==> src/rtl/scan_addr_sequencer_if.sv <==
// ----------------------------------------------------------------------------
// scan_addr_sequencer_if
// Control and status bundle between a scan controller (master) and the
// scan_addr_sequencer (slave), which in turn feeds a line decoder.
//
// Parameters:
//   ADDR_W   width of the decoder select address
//   DWELL_W  width of the per-address dwell count
//
// Signals:
//   start       master -> slave  begin a scan (honoured only when idle)
//   stop        master -> slave  graceful stop at the next period boundary
//   continuous  master -> slave  1 = wrap and repeat, 0 = single pass
//   dwell       master -> slave  cycles per address (0 behaves as 1)
//   addr        slave -> master  registered decoder select address
//   addr_en     slave -> master  registered decoder enable strobe
//   busy        slave -> master  scan in progress
//   wrap        slave -> master  pulse on the last cycle of the top address
//   done        slave -> master  pulse on the cycle the scan returns to idle
// ----------------------------------------------------------------------------
interface scan_addr_sequencer_if #(
    parameter int unsigned ADDR_W  = 2,
    parameter int unsigned DWELL_W = 8
);
    logic               start;
    logic               stop;
    logic               continuous;
    logic [DWELL_W-1:0] dwell;
    logic [ADDR_W-1:0]  addr;
    logic               addr_en;
    logic               busy;
    logic               wrap;
    logic               done;

    // Controller side: issues commands, observes the scan.
    modport master (
        output start,
        output stop,
        output continuous,
        output dwell,
        input  addr,
        input  addr_en,
        input  busy,
        input  wrap,
        input  done
    );

    // Sequencer side: consumes commands, drives the decoder select.
    modport slave (
        input  start,
        input  stop,
        input  continuous,
        input  dwell,
        output addr,
        output addr_en,
        output busy,
        output wrap,
        output done
    );
endinterface

==> src/rtl/scan_addr_sequencer.sv <==
// ----------------------------------------------------------------------------
// scan_addr_sequencer
// Upstream address source for a one-hot line decoder. Steps a select address
// through 0..2^ADDR_W-1, holding each address for a programmable number of
// cycles, and drives an enable strobe that gates the decoder outputs
// (display-digit or keypad-row scanning). Supports single-pass and
// continuous scanning with a graceful stop.
//
// Optional feature (macro SCAN_BLANK_EN):
//   When defined, every non-terminal address advance (including the
//   max -> 0 wrap in continuous mode) is followed by BLANK_CYCLES cycles with
//   addr_en low while addr already shows the next address. No blanking is
//   inserted before returning to idle. When undefined, addresses advance
//   back-to-back with addr_en continuously high.
//
// Parameters (must match the widths of the connected interface):
//   ADDR_W        select address width
//   DWELL_W       dwell count width
//   BLANK_CYCLES  blank cycles between addresses (>= 1, SCAN_BLANK_EN only)
//
// Ports:
//   clk    rising-edge clock
//   rst_n  asynchronous active-low reset; aborts a scan without a done pulse
//   bus    scan_addr_sequencer_if.slave: start/stop/continuous/dwell in,
//          addr/addr_en/busy/wrap/done out (all outputs registered)
// ----------------------------------------------------------------------------
module scan_addr_sequencer #(
    parameter int unsigned ADDR_W       = 2,
    parameter int unsigned DWELL_W      = 8,
    parameter int unsigned BLANK_CYCLES = 1
) (
    input  logic                   clk,
    input  logic                   rst_n,
    scan_addr_sequencer_if.slave   bus
);

    // Reject a blanking length that would make BLANK unreachable-to-exit.
    if (BLANK_CYCLES < 1) begin : g_bad_blank_cycles
        $error("scan_addr_sequencer: BLANK_CYCLES must be >= 1");
    end

    localparam logic [ADDR_W-1:0]  ADDR_MAX  = '1;
    localparam logic [DWELL_W-1:0] DWELL_ONE = DWELL_W'(1);

    localparam logic [1:0] ST_IDLE  = 2'd0;
    localparam logic [1:0] ST_DWELL = 2'd1;
`ifdef SCAN_BLANK_EN
    localparam logic [1:0] ST_BLANK = 2'd2;

    localparam int unsigned BLANK_W    = (BLANK_CYCLES > 1) ? $clog2(BLANK_CYCLES) : 1;
    localparam logic [BLANK_W-1:0] BLANK_LAST = BLANK_W'(BLANK_CYCLES - 1);
`endif

    // Architectural state and registered outputs.
    logic [1:0]         state_q,        state_d;
    logic [ADDR_W-1:0]  addr_q,         addr_d;
    logic               addr_en_q,      addr_en_d;
    logic               busy_q,         busy_d;
    logic               wrap_q,         wrap_d;
    logic               done_q,         done_d;
    logic [DWELL_W-1:0] cnt_q,          cnt_d;
    logic [DWELL_W-1:0] dwell_q,        dwell_d;
    logic               cont_q,         cont_d;
    logic               stop_pending_q, stop_pending_d;
`ifdef SCAN_BLANK_EN
    logic [BLANK_W-1:0] blank_cnt_q,    blank_cnt_d;
`endif

    // Helper terms for the DWELL state.
    logic period_end_c;
    logic finish_c;

    assign period_end_c = (cnt_q == (dwell_q - DWELL_ONE));
    // A stop on the last cycle of a period terminates at that same boundary.
    assign finish_c     = stop_pending_q || bus.stop || ((addr_q == ADDR_MAX) && !cont_q);

    // State and output registers.
    always_ff @(posedge clk or negedge rst_n) begin
        if (!rst_n) begin
            state_q        <= ST_IDLE;
            addr_q         <= '0;
            addr_en_q      <= 1'b0;
            busy_q         <= 1'b0;
            wrap_q         <= 1'b0;
            done_q         <= 1'b0;
            cnt_q          <= '0;
            dwell_q        <= '0;
            cont_q         <= 1'b0;
            stop_pending_q <= 1'b0;
`ifdef SCAN_BLANK_EN
            blank_cnt_q    <= '0;
`endif
        end else begin
            state_q        <= state_d;
            addr_q         <= addr_d;
            addr_en_q      <= addr_en_d;
            busy_q         <= busy_d;
            wrap_q         <= wrap_d;
            done_q         <= done_d;
            cnt_q          <= cnt_d;
            dwell_q        <= dwell_d;
            cont_q         <= cont_d;
            stop_pending_q <= stop_pending_d;
`ifdef SCAN_BLANK_EN
            blank_cnt_q    <= blank_cnt_d;
`endif
        end
    end

    // Next-state and next-output logic.
    always_comb begin
        state_d        = state_q;
        addr_d         = addr_q;
        addr_en_d      = addr_en_q;
        busy_d         = busy_q;
        done_d         = 1'b0;
        cnt_d          = cnt_q;
        dwell_d        = dwell_q;
        cont_d         = cont_q;
        stop_pending_d = stop_pending_q;
`ifdef SCAN_BLANK_EN
        blank_cnt_d    = blank_cnt_q;
`endif

        case (state_q)
            ST_IDLE: begin
                addr_d         = '0;
                addr_en_d      = 1'b0;
                busy_d         = 1'b0;
                cnt_d          = '0;
                stop_pending_d = 1'b0;
                // stop is meaningless here; start always wins.
                if (bus.start) begin
                    state_d   = ST_DWELL;
                    addr_en_d = 1'b1;
                    busy_d    = 1'b1;
                    dwell_d   = (bus.dwell == '0) ? DWELL_ONE : bus.dwell;
                    cont_d    = bus.continuous;
                end
            end

            ST_DWELL: begin
                if (bus.stop) begin
                    stop_pending_d = 1'b1;
                end
                if (period_end_c) begin
                    cnt_d = '0;
                    if (finish_c) begin
                        state_d        = ST_IDLE;
                        addr_d         = '0;
                        addr_en_d      = 1'b0;
                        busy_d         = 1'b0;
                        done_d         = 1'b1;
                        stop_pending_d = 1'b0;
                    end else begin
                        // Natural modulo wrap covers max -> 0 in continuous mode.
                        addr_d = addr_q + ADDR_W'(1);
`ifdef SCAN_BLANK_EN
                        state_d     = ST_BLANK;
                        addr_en_d   = 1'b0;
                        blank_cnt_d = '0;
`endif
                    end
                end else begin
                    cnt_d = cnt_q + DWELL_ONE;
                end
            end

`ifdef SCAN_BLANK_EN
            ST_BLANK: begin
                // A stop here is honoured at the end of the following period.
                if (bus.stop) begin
                    stop_pending_d = 1'b1;
                end
                if (blank_cnt_q == BLANK_LAST) begin
                    state_d   = ST_DWELL;
                    addr_en_d = 1'b1;
                    cnt_d     = '0;
                end else begin
                    blank_cnt_d = blank_cnt_q + BLANK_W'(1);
                end
            end
`endif

            default: begin
                state_d        = ST_IDLE;
                addr_d         = '0;
                addr_en_d      = 1'b0;
                busy_d         = 1'b0;
                cnt_d          = '0;
                stop_pending_d = 1'b0;
            end
        endcase

        // wrap is registered, so it is armed when the coming cycle will be
        // the final cycle of the top address.
        wrap_d = (state_d == ST_DWELL) && (addr_d == ADDR_MAX) &&
                 (cnt_d == (dwell_d - DWELL_ONE));
    end

    assign bus.addr    = addr_q;
    assign bus.addr_en = addr_en_q;
    assign bus.busy    = busy_q;
    assign bus.wrap    = wrap_q;
    assign bus.done    = done_q;

    // Structural invariants of the registered outputs.
    a_wrap_on_top_addr: assert property (@(posedge clk) disable iff (!rst_n)
        wrap_q |-> (addr_en_q && (addr_q == ADDR_MAX)));

    a_done_means_idle: assert property (@(posedge clk) disable iff (!rst_n)
        done_q |-> (!busy_q && !addr_en_q && (addr_q == '0)));

    a_enable_needs_busy: assert property (@(posedge clk) disable iff (!rst_n)
        addr_en_q |-> busy_q);

endmodule

==> src/flat_wrapper.sv <==
// flat-port wrapper written by rule: the top's interface ports become plain ports
module scan_addr_sequencer_flat 
#(
    parameter int unsigned ADDR_W       = 2,
    parameter int unsigned DWELL_W      = 8,
    parameter int unsigned BLANK_CYCLES = 1
)
  (clk, rst_n, bus_start, bus_stop, bus_continuous, bus_dwell, bus_addr, bus_addr_en, bus_busy, bus_wrap, bus_done);
  scan_addr_sequencer_if #(.ADDR_W(ADDR_W), .DWELL_W(DWELL_W)) bus_i ();
  input  logic clk;
  input  logic rst_n;
  input wire logic [$bits(bus_i.start)-1:0] bus_start;
  input wire logic [$bits(bus_i.stop)-1:0] bus_stop;
  input wire logic [$bits(bus_i.continuous)-1:0] bus_continuous;
  input wire logic [$bits(bus_i.dwell)-1:0] bus_dwell;
  output wire logic [$bits(bus_i.addr)-1:0] bus_addr;
  output wire logic [$bits(bus_i.addr_en)-1:0] bus_addr_en;
  output wire logic [$bits(bus_i.busy)-1:0] bus_busy;
  output wire logic [$bits(bus_i.wrap)-1:0] bus_wrap;
  output wire logic [$bits(bus_i.done)-1:0] bus_done;
  assign bus_i.start = bus_start;
  assign bus_i.stop = bus_stop;
  assign bus_i.continuous = bus_continuous;
  assign bus_i.dwell = bus_dwell;
  assign bus_addr = bus_i.addr;
  assign bus_addr_en = bus_i.addr_en;
  assign bus_busy = bus_i.busy;
  assign bus_wrap = bus_i.wrap;
  assign bus_done = bus_i.done;
  scan_addr_sequencer #(.ADDR_W(ADDR_W), .DWELL_W(DWELL_W), .BLANK_CYCLES(BLANK_CYCLES)) u_core (.clk(clk), .rst_n(rst_n), .bus(bus_i));
endmodule
==> config.mk <==
export PLATFORM = asap7
export DESIGN_NAME = scan_addr_sequencer_flat
export DESIGN_NICKNAME = d
export VERILOG_FILES = /design/src/rtl/scan_addr_sequencer_if.sv /design/src/rtl/scan_addr_sequencer.sv /design/src/flat_wrapper.sv
export SDC_FILE = /design/constraint.sdc
export NUM_CORES = 1
export LEC_CHECK = 0
export BUFFER_PORTS_ARGS = -buffer_cell BUFx2_ASAP7_75t_R
export CORE_MARGIN = 1
export CORE_UTILIZATION = 30
export CORNER = BC
export DETAILED_ROUTE_END_ITERATION = 8
export PLACE_DENSITY = 0.55
export SYNTH_ARGS = -nofsm -noshare
export SYNTH_HDL_FRONTEND = slang
export SYNTH_SLANG_ARGS = --single-unit
==> constraint.sdc <==
# times in ps, capacitances in fF
create_clock -name clk -period 340 [get_ports clk]
set_input_delay 51 -clock clk [delete_from_list [all_inputs] [get_ports clk]]
set_output_delay 51 -clock clk [all_outputs]
set_load 0.5 [all_outputs]
==> asap7_excerpts/config.mk <==
# From asap7/config.mk (excerpt)
# The design's config.mk overrides what is set with ?=.
export DONT_USE_CELLS          = *x1p*_ASAP7* *xp*_ASAP7*
export DONT_USE_CELLS          += SDF* ICG*
export IO_PLACER_H             ?= M4
export IO_PLACER_V             ?= M5
export MIN_ROUTING_LAYER       ?= M2
export MIN_CLK_ROUTING_LAYER   ?= M4
export MAX_ROUTING_LAYER       ?= M7
==> asap7_excerpts/tech.lef <==
# From asap7/lef/asap7_tech_1x_201209.lef (excerpt)
LAYER M1
  TYPE ROUTING ;
  DIRECTION VERTICAL ;
  PITCH 0.036 ;
  WIDTH 0.018 ;
END M1
LAYER M2
  TYPE ROUTING ;
  DIRECTION HORIZONTAL ;
  WIDTH 0.018 ;
  PITCH 0.045 0.036 ;
END M2
LAYER M3
  TYPE ROUTING ;
  DIRECTION VERTICAL ;
  PITCH 0.036 ;
  WIDTH 0.018 ;
END M3
LAYER M4
  TYPE ROUTING ;
  DIRECTION HORIZONTAL ;
  PITCH 0.048 ;
  WIDTH 0.024 ;
END M4
LAYER M5
  TYPE ROUTING ;
  DIRECTION VERTICAL ;
  PITCH 0.048 ;
  WIDTH 0.024 ;
END M5
LAYER M6
  TYPE ROUTING ;
  DIRECTION HORIZONTAL ;
  PITCH 0.064 ;
  WIDTH 0.032 ;
END M6
LAYER M7
  TYPE ROUTING ;
  DIRECTION VERTICAL ;
  PITCH 0.064 ;
  WIDTH 0.032 ;
  TYPE ROUTING ;
  DIRECTION VERTICAL ;
END M7
# From asap7/lef/asap7sc7p5t_28_R_1x_220121a.lef (excerpt)
SITE asap7sc7p5t
  CLASS CORE ;
  SIZE 0.054 BY 0.270 ;
END asap7sc7p5t
==> asap7_excerpts/setRC.tcl <==
# From asap7/setRC.tcl (excerpt)
# Resistance in kohm and capacitance in fF, per um of wire. Final timing uses extracted values instead.
set_layer_rc -layer M2 -resistance 4.62311E-02 -capacitance 1.84542E-01
set_layer_rc -layer M3 -resistance 3.63251E-02 -capacitance 1.53955E-01
set_layer_rc -layer M4 -resistance 2.03083E-02 -capacitance 1.89434E-01
set_layer_rc -layer M5 -resistance 1.93005E-02 -capacitance 1.71593E-01
set_layer_rc -layer M6 -resistance 1.18619E-02 -capacitance 1.76146E-01
set_layer_rc -layer M7 -resistance 1.25311E-02 -capacitance 1.47030E-01
set_wire_rc -signal -resistance 3.23151E-02 -capacitance 1.73323E-01
set_wire_rc -clock -resistance 5.13971E-02 -capacitance 1.44549E-01
==> asap7_excerpts/cells.lib <==
/* Excerpt of the cell library that the flow read, with its values unchanged. Cells: for some kinds
   of gate, the type with the most total area after synthesis of the first run. Some cells of the
   worst setup path after layout of the first run are included. Some of that path's arcs have their
   delay table, in full. Of an arc's conditions, only those that set its delay on the path are kept.
   Units and nominal conditions, the same in each file, are given once. Other cells, attributes and
   tables are omitted. */
/* asap7/lib/NLDM/asap7sc7p5t_INVBUF_RVT_FF_nldm_220122.lib.gz */
library (asap7sc7p5t_INVBUF_RVT_FF_nldm_211120) {
  delay_model : table_lookup;
  capacitive_load_unit (1,ff);
  leakage_power_unit : "1pW";
  time_unit : "1ps";
  voltage_unit : "1V";
  input_threshold_pct_fall : 50;
  input_threshold_pct_rise : 50;
  nom_temperature : 0;
  nom_voltage : 0.77;
  output_threshold_pct_fall : 50;
  output_threshold_pct_rise : 50;
  slew_lower_threshold_pct_fall : 10;
  slew_lower_threshold_pct_rise : 10;
  slew_upper_threshold_pct_fall : 90;
  slew_upper_threshold_pct_rise : 90;
  operating_conditions (PVT_0P77V_0C) {
    process : 1;
    temperature : 0;
    voltage : 0.77;
  }
  lu_table_template (delay_template_7x7_x1) {
    variable_1 : input_net_transition;
    variable_2 : total_output_net_capacitance;
  }
  cell (BUFx3_ASAP7_75t_R) {
    area : 0.08748;
    pin (Y) {
      direction : output;
      function : "A";
      timing () {
        related_pin : "A";
        timing_sense : positive_unate;
        timing_type : combinational;
        cell_rise (delay_template_7x7_x1) {
          index_1 ("5, 10, 20, 40, 80, 160, 320");
          index_2 ("1.44, 2.88, 5.76, 11.52, 23.04, 46.08, 92.16");
          values ( \
            "11.5991, 13.2707, 16.1685, 21.4832, 31.7658, 52.1587, 92.8633", \
            "13.1278, 14.7776, 17.6644, 22.9715, 33.2555, 53.6453, 94.3518", \
            "15.8255, 17.495, 20.3944, 25.6585, 35.9459, 56.3511, 97.0527", \
            "19.397, 21.1285, 24.0605, 29.4169, 39.6587, 60.0748, 100.767", \
            "24.01, 25.8579, 28.8689, 34.2457, 44.549, 64.9698, 105.804", \
            "29.7434, 31.8028, 35.0564, 40.4207, 50.6544, 71.1613, 111.883", \
            "36.184, 38.5544, 42.1955, 48.0169, 58.3653, 78.6883, 119.356" \
          );
        }
      }
    }
    pin (A) {
      direction : input;
      capacitance : 0.693513;
    }
  }
}
/* asap7/lib/NLDM/asap7sc7p5t_OA_RVT_FF_nldm_211120.lib.gz */
library (asap7sc7p5t_OA_RVT_FF_nldm_211120) {
  lu_table_template (delay_template_7x7_x1) {
    variable_1 : input_net_transition;
    variable_2 : total_output_net_capacitance;
  }
  cell (OA211x2_ASAP7_75t_R) {
    area : 0.11664;
    pin (Y) {
      direction : output;
      function : "(A1 * B * C) + (A2 * B * C)";
      timing () {
        related_pin : "C";
        timing_sense : positive_unate;
        timing_type : combinational;
        when : "(A1 * !A2 * B)";
        cell_rise (delay_template_7x7_x1) {
          index_1 ("5, 10, 20, 40, 80, 160, 320");
          index_2 ("1.44, 2.88, 5.76, 11.52, 23.04, 46.08, 92.16");
          values ( \
            "20.1835, 23.0649, 27.8431, 36.1717, 51.6975, 82.0928, 142.643", \
            "20.9652, 23.8461, 28.6242, 36.9499, 52.4882, 82.8829, 143.434", \
            "22.3236, 25.1895, 29.9572, 38.2883, 53.8233, 84.2175, 144.767", \
            "24.4322, 27.3578, 32.189, 40.579, 56.1296, 86.5249, 147.072", \
            "27.3216, 30.3027, 35.2311, 43.6809, 59.3364, 89.784, 150.368", \
            "30.6664, 33.7956, 38.8973, 47.5049, 63.2031, 93.6622, 154.339", \
            "32.2496, 35.7184, 41.1162, 50.001, 65.8788, 96.4261, 157.123" \
          );
        }
      }
    }
    pin (A1) {
      direction : input;
      capacitance : 0.541166;
    }
    pin (A2) {
      direction : input;
      capacitance : 0.570419;
    }
    pin (B) {
      direction : input;
      capacitance : 0.437017;
    }
    pin (C) {
      direction : input;
      capacitance : 0.447261;
    }
  }
  cell (OA21x2_ASAP7_75t_R) {
    area : 0.10206;
    leakage_power () {
      value : 118.393;
    }
    pin (Y) {
      direction : output;
      function : "(A1 * B) + (A2 * B)";
    }
    pin (A1) {
      direction : input;
      capacitance : 0.618357;
    }
    pin (A2) {
      direction : input;
      capacitance : 0.64849;
    }
    pin (B) {
      direction : input;
      capacitance : 0.636321;
    }
  }
}
/* asap7/lib/NLDM/asap7sc7p5t_SIMPLE_RVT_FF_nldm_211120.lib.gz */
library (asap7sc7p5t_SIMPLE_RVT_FF_nldm_250407) {
  lu_table_template (delay_template_7x7) {
    variable_1 : input_net_transition;
    variable_2 : total_output_net_capacitance;
  }
  cell (NOR2x1_ASAP7_75t_R) {
    area : 0.08748;
    cell_leakage_power : 45.8729;
    leakage_power () {
      value : 45.8729;
    }
    pin (Y) {
      direction : output;
      function : "(!A * !B)";
    }
    pin (A) {
      direction : input;
      capacitance : 1.08944;
    }
    pin (B) {
      direction : input;
      capacitance : 1.10419;
    }
  }
  cell (XNOR2x1_ASAP7_75t_R) {
    area : 0.17496;
    pin (Y) {
      direction : output;
      function : "(A * B) + (!A * !B)";
      timing () {
        related_pin : "B";
        timing_sense : positive_unate;
        timing_type : combinational;
        when : "A";
        cell_rise (delay_template_7x7) {
          index_1 ("5, 10, 20, 40, 80, 160, 320");
          index_2 ("0.72, 1.44, 2.88, 5.76, 11.52, 23.04, 46.08");
          values ( \
            "14.3222, 15.7682, 18.2231, 22.494, 30.3464, 45.5787, 75.8628", \
            "15.2475, 16.6891, 19.1478, 23.4367, 31.2991, 46.5346, 76.8268", \
            "16.9695, 18.4264, 20.9045, 25.2026, 33.086, 48.3294, 78.6228", \
            "19.5197, 21.0044, 23.5344, 27.9265, 35.9312, 51.2158, 81.4997", \
            "23.2016, 24.7284, 27.3424, 31.7906, 39.8175, 55.2088, 85.5677", \
            "27.9449, 29.6063, 32.3423, 36.9622, 45.0867, 60.4646, 90.863", \
            "33.4665, 35.3585, 38.4442, 43.3694, 51.7756, 67.3256, 97.8166" \
          );
        }
      }
    }
    pin (A) {
      direction : input;
      capacitance : 1.68122;
    }
    pin (B) {
      direction : input;
      capacitance : 1.69924;
    }
  }
  cell (XOR2x2_ASAP7_75t_R) {
    area : 0.16038;
    cell_leakage_power : 157.72;
    leakage_power () {
      value : 157.72;
    }
    pin (Y) {
      direction : output;
      function : "(A * !B) + (!A * B)";
    }
    pin (A) {
      direction : input;
      capacitance : 0.995826;
    }
    pin (B) {
      direction : input;
      capacitance : 1.08174;
    }
  }
}
/* asap7/lib/NLDM/asap7sc7p5t_SEQ_RVT_FF_nldm_220123.lib */
library (asap7sc7p5t_SEQ_RVT_FF_nldm_220123) {
  cell (DFFASRHQNx1_ASAP7_75t_R) {
    area : 0.37908;
    leakage_power () {
      value : 190.671;
    }
    pin (QN) {
      direction : output;
      function : "IQN";
    }
    pin (CLK) {
      direction : input;
      capacitance : 0.503152;
    }
    pin (D) {
      direction : input;
      capacitance : 0.623429;
    }
    pin (RESETN) {
      direction : input;
      capacitance : 0.802909;
    }
    pin (SETN) {
      direction : input;
      capacitance : 1.16446;
    }
    ff (IQN,IQNN) {
      clear : "!SETN";
      clocked_on : "CLK";
      next_state : "!D";
      preset : "!RESETN";
    }
  }
}
# The excerpt's cells in the synthesized netlist of the first run
[synth_cell_usage] cell="DFFASRHQNx1" n=24 area_um2=9.098
[synth_cell_usage] cell="XOR2x2" n=10 area_um2=1.604
[synth_cell_usage] cell="NOR2x1" n=15 area_um2=1.312
[synth_cell_usage] cell="OA21x2" n=10 area_um2=1.021
[synth_cell_usage] cell="XNOR2x1" n=3 area_um2=0.525
[synth_cell_usage] cell="OA211x2" n=4 area_um2=0.467
[synth_cell_usage] cell="BUFx3" n=1 area_um2=0.087
[synth_cell_usage] cell="types not in the excerpt (28)" n=122 area_um2=12.306
[synth_cell_usage] cell="all cells" n=189 area_um2=26.419

# Slew, load and delay along the final worst setup path of the first run
# Extracted parasitics: loads include the wires, and delays are computed at the effective capacitance, not at the whole load.
[layout_launch] path_type="reg2reg" launch_clock_arrival_ps=37.5
[layout_path_arcs] cell="DFFASRHQNx1" arc="CLK to QN" edges="rise to rise" wire_delay_in_ps=0.0 in_slew_ps=33.0 load_cap_fF=2.88 cell_delay_ps=53.0 out_arrival_ps=90.4
[layout_path_arcs] cell="BUFx3" arc="A to Y" edges="rise to rise" wire_delay_in_ps=0.1 in_slew_ps=27.6 load_cap_fF=7.83 cell_delay_ps=23.3 out_arrival_ps=113.9
[layout_path_arcs] cell="AND2x2" arc="A to Y" edges="rise to rise" wire_delay_in_ps=0.2 in_slew_ps=19.9 load_cap_fF=1.92 cell_delay_ps=18.1 out_arrival_ps=132.2
[layout_path_arcs] cell="OA211x2" arc="C to Y" edges="rise to rise" wire_delay_in_ps=0.3 in_slew_ps=10.2 load_cap_fF=2.03 cell_delay_ps=22.1 out_arrival_ps=154.6
[layout_path_arcs] cell="OA222x2" arc="A2 to Y" edges="rise to rise" wire_delay_in_ps=0.2 in_slew_ps=12.0 load_cap_fF=6.28 cell_delay_ps=35.3 out_arrival_ps=190.2
[layout_path_arcs] cell="AND5x1" arc="E to Y" edges="rise to rise" wire_delay_in_ps=0.3 in_slew_ps=25.9 load_cap_fF=1.17 cell_delay_ps=32.6 out_arrival_ps=223.1
[layout_path_arcs] cell="XOR2x2" arc="B to Y" edges="rise to rise" wire_delay_in_ps=0.1 in_slew_ps=15.2 load_cap_fF=1.78 cell_delay_ps=27.5 out_arrival_ps=250.7
[layout_path_arcs] cell="XNOR2x1" arc="B to Y" edges="rise to rise" wire_delay_in_ps=0.1 in_slew_ps=10.0 load_cap_fF=1.29 cell_delay_ps=16.4 out_arrival_ps=267.2
[layout_path_arcs] cell="AND5x2" arc="E to Y" edges="rise to rise" wire_delay_in_ps=0.2 in_slew_ps=14.7 load_cap_fF=0.55 cell_delay_ps=29.1 out_arrival_ps=296.4
[layout_path_arcs] cell="OA211x2" arc="C to Y" edges="rise to rise" wire_delay_in_ps=0.0 in_slew_ps=9.7 load_cap_fF=0.68 cell_delay_ps=19.4 out_arrival_ps=315.9
[layout_path_end] arrival_ps=315.9 t_required_ps=364.9 setup_slack_ps=49.0

==> impl_metrics.yaml, run 1 <==
final_layout:
  antenna_cells: 0
  final_cell_mix: "24 x DFFASRHQNx1, 24 x TIEHIx1, 23 x INVx1"
  fill_cells: 446
  area_growth_pct: 13.5
  num-nets-final: 238
  multi_input_area_sq_um: 15.2
  seq_area_sq_um: 9.10
  drive_gt1_frac: 0.362
sta:
  rsz0062_at_grt: "false"
  drv_slew: 0
  final_hold_viol_count: 0
  setup_viol_count_final: 0
  tightest_slew_ps: 80.1
  fin_crit_ps: 291
  final.setup.tns_ps: 0
  relSlewSlack: 0.750
  finalCritPeriodShare: 0.856
  fmax_ghz: 3.44
  clock_skew_ps: 3.85
routing:
  num_vias: 1794
  drcViolationCount: 0
  antenna_left: 0
  finalWirelength_um: 501
  drt-initial-drc-count: 23
  first_pass_iters: 2
  viasPerCell: 6.14
  wl_per_cell_um: 1.72
worst_setup_path:
  crit_chain: "BUFx3 > AND2x2 > OA211x2 > OA222x2 > AND5x1 > XOR2x2 > XNOR2x1 > AND5x2 > OA211x2"
  crit_top_cell: "OA211x2"
  path_class: "reg2reg"
  reg2reg_depth: 9
  cp_max_fo: 9
  worstPathRequired_ps: 365
  cp-start-kind: "flip-flop"
  cp.arrival_ps: 316
  cpPeakStageDelay_ps: 53
  crit_slowest_cell: "DFFASRHQNx1"
  crit_path_end_kind: "flip-flop"
  worst-path-stages: 9
  crit_family: "simple AND/OR/NAND/NOR gates"
  path_buf_inv: 1
clock_network:
  cts_resized: 0
  clk_latency_ps: 38
  cts_setup_buffers: 0
  clock_path_buffers: 2
  cts_tree: "built"
  htreeDepth: 1
  cts_sinks: 24
  clkTransAtPathRegs_ps: 33
  postCtsHoldBufs: 0
  clockRootBuffer: "BUFx2"
  cts_made_buffers: 3
power:
  p_leak_nw: 15.7
  peakVddDrop_mv: 3.92
  p_sw_frac: 0.427
  power-per-cell-area_nw_per_um2: 22700
  power.internal_w: 0.000391
  p_seq_frac: 0.319
  p_clk_frac: 0.072
  power.switching_w: 0.000291
  pwr-share-comb: 0.610
  p_total_w: 0.000682
synth:
  yosys_warnings: 1
  synth_ff_type: "DFFASRHQNx1"
  ys_seq_area_frac: 0.344
  postSynthAreaPerCell_sq_um: 0.140
  syn-instance-count: 189
  netlist_area_sq_um: 26.4
  yosys.area_share.simple: 0.270
  synth_fa_ha_area_frac: 0
  synth_comb_area_leader: "simple AND/OR/NAND/NOR gates"
  synth_cell_type_count: 35
  synth_seq_cells: 24
  synth-compound-area-share: 0.175
  postSynth.asyncResetShare: 1.00
  synth_xor_area_frac: 0.129
die:
  row_count: 34
  core_area_sq_um: 85.8
  die_w_um: 11.4
  dieArea_sq_um: 130
  io_pins: 19
  start_util: 0.308
  die_height_um: 11.4
global_routing:
  grt_max_degree: 25
  grt_pass1_vias: 1645
  grt_first_pass_wirelength_um: 800
  overflow: 0
  grt_usage: 0.0499
placement:
  dp_hpwl_um: 394
  portBuffers: 18
  gp_congestion: 0.532
job:
  maxCapViolCount: 0
run_status:
  status: "complete, no violations"
worst_hold_path:
  hold_path_class: "in2async"
-- per-layer routing --
metal / GRT usage / wire, um
M2: 0.123 / 214
M3: 0.0948 / 241
M4: 0.00990 / 29
M5: 0.0162 / 14
M6: 0 / 0
M7: 0 / 0
-- synthesized netlist by cell type (3+ instances only) --
cell type | count | area [sq um]
AO21x1 | 9 | 0.787
XNOR2x1 | 3 | 0.525
XNOR2x2 | 8 | 1.28
OA211x2 | 4 | 0.467
XOR2x2 | 10 | 1.60
OR2x2 | 5 | 0.437
AND5x1 | 3 | 0.350
OAI21x1 | 7 | 0.816
OR3x1 | 4 | 0.350
DFFASRHQNx1 | 24 | 9.10
INVx1 | 23 | 1.01
AND3x1 | 7 | 0.612
AND2x2 | 10 | 0.875
NOR3x1 | 3 | 0.481
AND4x1 | 3 | 0.306
BUFx2 | 6 | 0.437
BUFx6f | 4 | 0.583
NOR2x1 | 15 | 1.31
OR4x1 | 3 | 0.306
NAND2x1 | 9 | 0.787
OA21x2 | 10 | 1.02
-- cells by family (layout without fill, tap and decap cells) --
family,after synthesis,after routing
AND/OR/NAND/NOR,69,69
flip-flops,24,24
XOR/XNOR,21,21
buffers and inverters,34,46
AO/OA/AOI/OAI,40,40
other,1,24
-- stage by stage --
step	hold WS [ps]	instance area (sq um)	setup slack, ps	utilization	cells
final	18.2	30.0	49.0	0.350	292
after global routing	19.5	30.0	43.4	0.350	292
after CTS	18.4	30.0	48.0	0.350	292
after detailed placement	50.8	29.7	42.7	0.346	288
after global placement	51.1	29.7	45.0	0.346	288
after floorplan	34.1	27.4	69.9	-	212
-- power groups by stage --
stage | logic (W) | clock network, W | registers [W]
finish | 0.000416 | 0.0000489 | 0.000217
global route | 0.000432 | 0.0000521 | 0.000222
CTS | 0.000416 | 0.0000501 | 0.000218
detailed placement | 0.000415 | 0 | 0.000222
global placement | 0.000414 | 0 | 0.000221
floorplan | 0.000412 | 0 | 0.000196
-- final timing paths --
path | startpoint | end | slack (ps)
min in group clk | bus_dwell[7] | u_core.dwell_q[7] | 26
min | rst_n | u_core.bus.addr_en | 18
min reg2reg | u_core.dwell_q[7] | u_core.dwell_q[7] | 52
max | u_core.state_q[0] | u_core.bus.wrap | 49
max reg2reg | u_core.state_q[0] | u_core.bus.wrap | 49
max in group asynchronous | rst_n | u_core.cnt_q[2] | 301
-- layout make-up --
| cell class | instances | area share |
|---|---|---|
| Sequential cell | 24 | 0.303 |
| Multi-Input combinational cell | 130 | 0.506 |
| Clock inverter | 1 | 0.00243 |
| Inverter | 23 | 0.0335 |
| Tie cell | 24 | 0.0350 |
| Clock buffer | 3 | 0.00729 |
| Tap cell | 68 | 0.0661 |
| Timing Repair Buffer | 19 | 0.0467 |
-- state kept, by name (all words and copies together), names as in the netlist --
name / flops
u_core.dwell_q: 8
u_core.bus.done: 1
u_core.cont_q: 1
u_core.bus.addr: 2
u_core.state_q: 1
u_core.bus.addr_en: 1
u_core.stop_pending_q: 1
u_core.bus.wrap: 1
u_core.cnt_q: 8
(Power assumes the default switching activity.)
==> run 2: changes to the inputs <==
Settings changed: PLACE_DENSITY 0.55 to 0.47.
==> run 2 against run 1 <==
Combinational power about the same. Flip-flop and latch count unchanged. Clock skew increased by 0.40 ps. Final cell count unchanged. Via count decreased by 5.5%. Sequential power about the same. Global-route usage increased by 0.18 points. Routed wire length increased by 2.6%. Largest power group unchanged.
==> impl_metrics.yaml, run 2 (synthesized netlist as in run 1, its figures left out) <==
clock_network:
  clockRootBuffer: "BUFx2"
  cts_setup_buffers: 0
  cts_sinks: 24
  postCtsHoldBufs: 0
  cts_resized: 0
  htreeDepth: 1
  cts_tree: "built"
  clkTransAtPathRegs_ps: 33
  clock_path_buffers: 2
  clk_latency_ps: 38
  cts_made_buffers: 3
global_routing:
  grt_first_pass_wirelength_um: 815
  grt_pass1_vias: 1554
  overflow: 0
  grt_usage: 0.0517
  grt_max_degree: 25
sta:
  setup_viol_count_final: 0
  finalCritPeriodShare: 0.857
  hold_slack_ps: 18.0
  clock_skew_ps: 4.25
  relSlewSlack: 0.746
  fin_crit_ps: 291
  final.setup.tns_ps: 0
  final_hold_viol_count: 0
  drv_slew: 0
  rsz0062_at_grt: "false"
  tightest_slew_ps: 81.4
  timing.final.ws_setup_ps: 48.6
  fmax_ghz: 3.43
placement:
  placed_area_sq_um: 29.7
  gp_congestion: 0.544
  place_worst_setup_slack_ps: 41.5
  portBuffers: 18
  dp_hpwl_um: 413
routing:
  num_vias: 1696
  drt-initial-drc-count: 22
  drcViolationCount: 0
  finalWirelength_um: 514
  wl_per_cell_um: 1.76
  first_pass_iters: 4
  topRoutingLayerUsed: "M5"
  antenna_left: 0
  wl_m4_um: 28
  viasPerCell: 5.81
  wl_m2_um: 229
  m3_length_um: 246
final_layout:
  area_growth_pct: 13.5
  num-nets-final: 238
  final_cell_mix: "24 x DFFASRHQNx1, 24 x TIEHIx1, 23 x INVx1"
  utilization: 0.350
  fill_cells: 439
  seq_area_sq_um: 9.10
  drive_gt1_frac: 0.362
  design_area_sq_um: 30.0
  antenna_cells: 0
  multi_input_area_sq_um: 15.2
worst_setup_path:
  cpPeakStageDelay_ps: 72
  crit_slowest_cell: "DFFASRHQNx1"
  worstPathRequired_ps: 366
  crit_chain: "AND4x2 > XNOR2x1 > AND3x4 > OA21x2 > AO21x1 > OA33x2 > AND5x2 > OA211x2"
  cp_max_fo: 10
  crit_path_end_kind: "flip-flop"
  cp-startpoint: "u_core.dwell_q[0]"
  cp-start-kind: "flip-flop"
  r2r_start: "u_core.dwell_q[0]"
  path_class: "reg2reg"
  cp.arrival_ps: 317
power:
  p_seq_frac: 0.319
  power.internal_w: 0.000391
  p_clk_frac: 0.071
  p_sw_frac: 0.426
  peakVddDrop_mv: 3.38
  pwr-share-comb: 0.610
  p_leak_nw: 15.7
  power.switching_w: 0.000291
  power-per-cell-area_nw_per_um2: 22700
die:
  core_area_sq_um: 85.8
  io_pins: 19
  die_height_um: 11.4
  dieArea_sq_um: 130
  row_count: 34
  die_w_um: 11.4
  start_util: 0.308
worst_hold_path:
  hold_path_class: "in2async"
job:
  maxCapViolCount: 0
run_status:
  status: "complete, no violations"
-- run 2: cell counts in the layout (fill, tap and decap cells not counted) --
Identical to the previous run, type by type.
-- run 2: routing by layer --
metal  up-vias  track usage
M2         943        0.127
M5           0       0.0116
M7           -            0
M6           0            0
M3          64        0.100
M4          13       0.0125
M1         676            -
-- run 2: layout make-up --
class / instances / share of cell area
multi-input cells: 130 / 0.506
clock inverters: 1 / 0.00243
flip-flops and latches: 24 / 0.303
tie cells: 24 / 0.0350
well taps: 68 / 0.0661
repair buffers: 19 / 0.0467
clock buffers: 3 / 0.00729
inverters: 23 / 0.0335
-- run 2: power groups by stage --
stage / clock (W) / sequential, W / combinational (W)
6_report: 0.0000483 / 0.000218 / 0.000416
5_1_grt: 0.0000531 / 0.000223 / 0.000435
4_1_cts: 0.0000507 / 0.000219 / 0.000418
3_5_place_dp: 0 / 0.000222 / 0.000417
3_3_place_gp: 0 / 0.000223 / 0.000417
2_1_floorplan: 0 / 0.000196 / 0.000412
-- run 2: stage by stage --
stage,total power (W),cells
floorplan,0.000608,212
global placement,0.000640,288
detailed placement,0.000639,288
CTS,0.000687,292
global route,0.000711,292
finish,0.000682,292
-- run 2: final timing paths --
check | end | slack (ps) | cells past startpoint
max in group asynchronous | u_core.dwell_q[1] | 300 | 1
min reg2reg | u_core.dwell_q[7] | 52 | 2
max | u_core.bus.wrap | 49 | 8
min in group clk | u_core.dwell_q[7] | 27 | 2
max reg2reg | u_core.bus.wrap | 49 | 8
min | u_core.bus.addr_en | 18 | 1
-- run 2: critical path: cells and delay by family, from the launching register on --
| kind | cells | cell delay (ps) |
|---|---|---|
| xor gates and xnor gates | 1 | 19 |
| DFF | 1 | 72 |
| AOI/OAI and AO/OA | 4 | 100 |
| and+or+nand+nor | 3 | 86 |
